`config.mk`:
```
export PLATFORM = ihp-sg13g2
export DESIGN_NAME = branch_resolve_unit
export DESIGN_NICKNAME = d
export VERILOG_FILES = /design/src/rtl/branch_resolve_unit.sv
export SDC_FILE = /design/constraint.sdc
export NUM_CORES = 1
export LEC_CHECK = 0
export BUFFER_PORTS_ARGS = -buffer_cell sg13g2_buf_1
export CAP_MARGIN = 20
export CORE_ASPECT_RATIO = 1.25
export CORE_MARGIN = 24
export CORE_UTILIZATION = 35
export CTS_CLUSTER_SIZE = 8
export DETAILED_ROUTE_END_ITERATION = 8
export PLACE_DENSITY = 0.54
export SLEW_MARGIN = 20
export SYNTH_ARGS = -nofsm -noshare
export SYNTH_HDL_FRONTEND = slang
export SYNTH_SLANG_ARGS = --single-unit
```
`constraint.sdc`:
```
create_clock -name clk -period 3 [get_ports clk]
set_clock_uncertainty 0.2 [all_clocks]
set_input_delay 0.45 -clock clk [delete_from_list [all_inputs] [get_ports clk]]
set_output_delay 0.45 -clock clk [all_outputs]
set_load 0.02 [all_outputs]
```
`src/rtl/branch_resolve_unit.sv`:
```
// Branch resolve unit: in-order prediction queue, mispredict redirect/flush, gshare training strobe.
// Optional BRU_PERF_CNT_EN adds saturating resolution/mispredict counters.
module branch_resolve_unit #(
    parameter int DEPTH        = 4,
    parameter int FLUSH_CYCLES = 2,
    parameter int XLEN         = 32
) (
    input  logic            clk,
    input  logic            rst,
    input  logic            pred_valid,
    input  logic [XLEN-1:0] pred_pc,
    input  logic            pred_taken,
    input  logic [XLEN-1:0] pred_target,
    output logic            pred_ready,
    input  logic            res_valid,
    input  logic            res_taken,
    input  logic [XLEN-1:0] res_target,
    output logic            redirect_valid,
    output logic [XLEN-1:0] redirect_pc,
    output logic            flush,
    output logic            upd_valid,
    output logic [XLEN-1:0] upd_pc,
    output logic            upd_taken,
    output logic            mispredict,
    output logic            underflow_err
`ifdef BRU_PERF_CNT_EN
    ,
    output logic [31:0]     perf_resolved,
    output logic [31:0]     perf_mispredict
`endif
);

    localparam int AW = $clog2(DEPTH);
    localparam int CW = $clog2(FLUSH_CYCLES + 1);

    localparam logic [0:0] IDLE  = 1'b0;
    localparam logic [0:0] FLUSH = 1'b1;

    logic [XLEN-1:0] pc_mem     [DEPTH];
    logic [XLEN-1:0] target_mem [DEPTH];
    logic            taken_mem  [DEPTH];

    logic [AW:0]   wr_ptr;
    logic [AW:0]   rd_ptr;
    logic [0:0]    state;
    logic [CW-1:0] flush_cnt;

    logic            empty;
    logic            full;
    logic            is_idle;
    logic            resolve;
    logic            detect;
    logic            push;
    logic [XLEN-1:0] head_pc;
    logic [XLEN-1:0] head_target;
    logic            head_taken;

    // The extra pointer MSB separates full (wrap bits differ) from empty.
    assign empty   = (wr_ptr == rd_ptr);
    assign full    = (wr_ptr[AW] != rd_ptr[AW]) && (wr_ptr[AW-1:0] == rd_ptr[AW-1:0]);
    assign is_idle = (state == IDLE);

    assign head_pc     = pc_mem[rd_ptr[AW-1:0]];
    assign head_target = target_mem[rd_ptr[AW-1:0]];
    assign head_taken  = taken_mem[rd_ptr[AW-1:0]];

    assign pred_ready = is_idle && (!full || res_valid);
    assign resolve    = is_idle && res_valid && !empty;
    assign detect     = resolve && ((res_taken != head_taken) ||
                                    (res_taken && head_taken && (res_target != head_target)));
    assign push       = pred_valid && pred_ready && !detect;
    assign flush      = (state == FLUSH);

    always_ff @(posedge clk) begin
        if (push) begin
            pc_mem[wr_ptr[AW-1:0]]     <= pred_pc;
            taken_mem[wr_ptr[AW-1:0]]  <= pred_taken;
            target_mem[wr_ptr[AW-1:0]] <= pred_target;
        end
    end

    // A mispredict discards every younger entry, so both pointers restart at zero.
    always_ff @(posedge clk or posedge rst) begin
        if (rst) begin
            wr_ptr <= '0;
            rd_ptr <= '0;
        end else if (detect) begin
            wr_ptr <= '0;
            rd_ptr <= '0;
        end else begin
            if (push)    wr_ptr <= wr_ptr + 1'b1;
            if (resolve) rd_ptr <= rd_ptr + 1'b1;
        end
    end

    always_ff @(posedge clk or posedge rst) begin
        if (rst) begin
            state     <= IDLE;
            flush_cnt <= '0;
        end else if (state == IDLE) begin
            if (detect) begin
                state     <= FLUSH;
                flush_cnt <= CW'(FLUSH_CYCLES - 1);
            end
        end else begin
            if (flush_cnt == '0) state <= IDLE;
            else                 flush_cnt <= flush_cnt - 1'b1;
        end
    end

    always_ff @(posedge clk or posedge rst) begin
        if (rst) begin
            upd_valid      <= 1'b0;
            upd_pc         <= '0;
            upd_taken      <= 1'b0;
            mispredict     <= 1'b0;
            redirect_valid <= 1'b0;
            redirect_pc    <= '0;
            underflow_err  <= 1'b0;
        end else begin
            upd_valid      <= resolve;
            mispredict     <= detect;
            redirect_valid <= detect;
            if (resolve) begin
                upd_pc    <= head_pc;
                upd_taken <= res_taken;
            end
            if (detect)
                redirect_pc <= res_taken ? res_target : head_pc + XLEN'(4);
            if (is_idle && res_valid && empty)
                underflow_err <= 1'b1;
        end
    end

`ifdef BRU_PERF_CNT_EN
    // Counters advance on the same edge that raises upd_valid and hold at all-ones.
    always_ff @(posedge clk or posedge rst) begin
        if (rst) begin
            perf_resolved   <= '0;
            perf_mispredict <= '0;
        end else begin
            if (resolve && perf_resolved != 32'hFFFF_FFFF)
                perf_resolved <= perf_resolved + 1'b1;
            if (detect && perf_mispredict != 32'hFFFF_FFFF)
                perf_mispredict <= perf_mispredict + 1'b1;
        end
    end
`endif

endmodule

```
==> results.json <==
{
  "leakage_uw": 3.136,
  "cts_repair_resize_count": 0,
  "cts_buffer_depth": 3,
  "finish.utilization_pct": 42.89,
  "synthToLayoutAreaGrowth_pct": 21.05,
  "taps": 0,
  "post_synth_inst_count": 1102,
  "min_from": "flush_cnt[1]",
  "synth_mux_area_share_pct": 29.54,
  "ff2ff_path_depth": 13,
  "int_pwr_uw": 15280,
  "post_synth_main_area_contributors": "dfrbpq_1 57%, mux2_1 22%, mux4_1 7.3%",
  "first_global_vias": 11055,
  "reg2reg_setup_slack_ns": 0.26,
  "top_level_ports": 173,
  "die_area_um2": 112400,
  "die_height_um": 368.9,
  "synth.lib_cells_used.distinct": 33,
  "post_cts.repair.setup_buffers": 0,
  "first_pass_grt_wire_length_um": 91640,
  "unrepaired_setup_endpoints_after_global_routing": "no",
  "fin_tns_setup_ns": 0,
  "critPathMaxFanout": 8,
  "grt_util_all_layers_pct": 7.412,
  "placement.io_buffers": 172,
  "slew-limit-headroom_pct": 86.29,
  "total_power_uw": 20230,
  "detail_route.drc_violations": 0,
  "pwr-share-comb_pct": 29.6,
  "switchingPower_uw": 4953,
  "area_leader_netlist": "dfrbpq_1",
  "timing.fmax_mhz": 365.5,
  "finalWorstPathRequiredPeriod_ns": 2.736,
  "fraction_of_the_mapped_netlist_area_in_compound_gates_pct": 2.171,
  "ys_top_cells_by_count": "354 x mux2_1, 337 x dfrbpq_1, 55 x mux4_1, 39 x o21ai_1, 38 x nand2_1",
  "maxSlewViolCount": 0,
  "core_area_um2": 81390,
  "vias": 9748,
  "cts.reportedPaths.clkPinSlew_ns": 0.03,
  "maxCapViolations": 0,
  "sequentialPowerShare_pct": 49.6,
  "power.share.switching_pct": 24.48,
  "critPathCaptureType": "register",
  "largest_voltage_drop_on_the_vdd_net_v": 0.009697,
  "final_hold_viol_count": 0,
  "sequential_element_share_of_the_synthesized_area_pct": 57.26,
  "critPathRequiredTime_ns": 2.96,
  "worst_r2r_startpoint": "rd_ptr[1]",
  "avgViaCountPerCell": 5.922,
  "syn_avg_cell_area_um2": 26.17,
  "cp_data_arrival_time_ns": 2.70,
  "detail_route.wirelength_um": 64170,
  "cts_hold_buf": 0,
  "synthSimpleGateAreaFrac_pct": 4.449,
  "routabilityCongestion": 0.5414,
  "run_status": "finished clean",
  "worst_hold_path.endpoint": "flush_cnt[1]",
  "grt_start_max_net_pins": 9,
  "synth.cell_area_um2": 28830,
  "die_w_um": 304.7,
  "place.detailed.hpwl_um": 51760,
  "cts_buffers": 52,
  "initial_utilization_pct": 35.43,
  "yosys_warning_count": 1,
  "path_class": "reg -> reg",
  "xor_xnor_portion_of_the_synthesized_cell_area_pct": 2.920,
  "clk_latency_ns": 0.28,
  "synth_most_common_cell": "mux2_1",
  "cts.sink_count": 337,
  "layout-drive-gt1-share_pct": 6.744,
  "fp-row-count": 84,
  "num-nets-final": 1743,
  "grt_antenna_before_repair": 0,
  "clock_tree.htree_level_count": 3,
  "worst_pin_slew_ns": 0.3437,
  "pre_cts_ws_ns": 0.2495,
  "synth_comb_area_leader": "multiplexers",
  "dr.pass1.iters": 4,
  "clock-root-buffer": "buf_16",
  "gr-total-overflow": 0,
  "finalCritPeriodShare_pct": 91.20,
  "synth_largest_type_area_fraction_pct": 57.26,
  "min-delay-path-class": "reg -> reg",
  "num_antenna_cells": 0,
  "routed_wire_length_per_instance_um": 38.98,
  "worst_setup_path_start_kind": "register",
  "antenna_left": 0,
  "cts_tree": "built",
  "layout_setup_ws_ns": 0.2640,
  "report.final.setup_viol": 0,
  "drt_first_iter_violations": 354,
  "fillerInstances": 4746,
  "powerDensity_nw_per_um2": 579.7,
  "whs_path_depth": 2,
  "power.share.clock_pct": 20.8,
  "yosys_register_bits": 337,
  "drv_fanout": 0,
  "crit-reg2reg-capture": "pc_mem[2][3]",
  "postSynth.topFlopCell": "dfrbpq_1"
}
-- per-layer routing --
metal / wire, µm / GRT usage [%] / vias to the layer above
Metal5: 8 / 0 / -
Metal4: 744 / 0 / 2
Metal3: 33270 / 13.85 / 93
Metal2: 30140 / 15.92 / 4504
Metal1: - / - / 5149
-- critical path: stages, from the launching register on --
cell and delay, ns:
dfrbpq_1 0.28, buf_2 0.22, buf_8 0.13, buf_1 0.15
mux4_1 0.23, xnor2_1 0.10, o21ai_1 0.07, nor4_1 0.23
nand4_1 0.17, buf_1 0.12, a21oi_1 0.18, buf_4 0.20
buf_4 0.15, mux2_1 0.17
-- power groups by stage --
stage / combinational, µW / clock [µW] / sequential (µW)
after floorplan: 4340 / 0 / 9960
after global placement: 6040 / 0 / 10100
after detailed placement: 6080 / 0 / 10100
after CTS: 6110 / 4240 / 10100
after global routing: 6530 / 4390 / 10200
final: 5990 / 4210 / 10000
-- sequential cells by signal (all words and copies together) (netlist names) --
signal,count
mispredict,1
taken_mem,4
wr_ptr,3
underflow_err,1
rd_ptr,3
upd_valid,1
target_mem,128
flush_cnt,2
upd_pc,32
upd_taken,1
redirect_pc,32
pc_mem,128
flush,1
-- cell usage in the layout (no fill, tap or decap), types with 16 or more instances in the layout --
cell	netlist	layout
buf_16	6	58
nor2_1	22	22
nand2_1	38	38
buf_2	26	21
dfrbpq_1	337	337
mux4_1	55	55
a21oi_1	17	17
mux2_1	354	354
inv_1	15	16
xor2_1	23	23
buf_4	10	22
xnor2_1	35	35
buf_1	27	248
o21ai_1	39	39
tiehi	1	260
-- metrics by stage --
| step | instance area [µm²] | std cells | hold slack [ns] |
|---|---|---|---|
| 6_report | 34910 | 1646 | 0.1022 |
| 5_1_grt | 34910 | 1646 | 0.1153 |
| 3_3_place_gp | 32270 | 1587 | 0.08424 |
| 4_1_cts | 34910 | 1646 | 0.09713 |
| 3_5_place_dp | 32270 | 1587 | 0.08954 |
| 2_1_floorplan | 30710 | 1361 | 0.06818 |
-- area by class of cell --
cell class	count	area [µm²]	area share, %
Multi-Input combinational cell	675	11270	32.29
Clock buffer	58	2631	7.537
Sequential cell	337	16510	47.30
Inverter	15	81.65	0.2339
Timing Repair Buffer	300	2522	7.225
Clock inverter	1	5.443	0.01559
Tie cell	260	1887	5.406
-- cells by family after synthesis --
group                     count (synthesis)
and+or+nand+nor                         143
muxes                                   409
DFF                                     337
AOI/OAI and AO/OA                        65
buffers and inverters                    89
xor gates and xnor gates                 58
other                                     1
-- how the worst max path moves through the flow --
stage	from	to	slack, ns	depth (start not counted)
finish	rd_ptr[1]	pc_mem[2][3]	0.26	13
global route	rd_ptr[1]	pc_mem[2][2]	0.04	13
CTS	rd_ptr[1]	pc_mem[2][7]	0.24	13
detailed placement	rd_ptr[1]	pc_mem[2][9]	0.25	13
global placement	rd_ptr[1]	target_mem[3][24]	0.27	13
floorplan	rst	flush	0.80	1
Note: power is estimated with default switching activity, not from simulation.
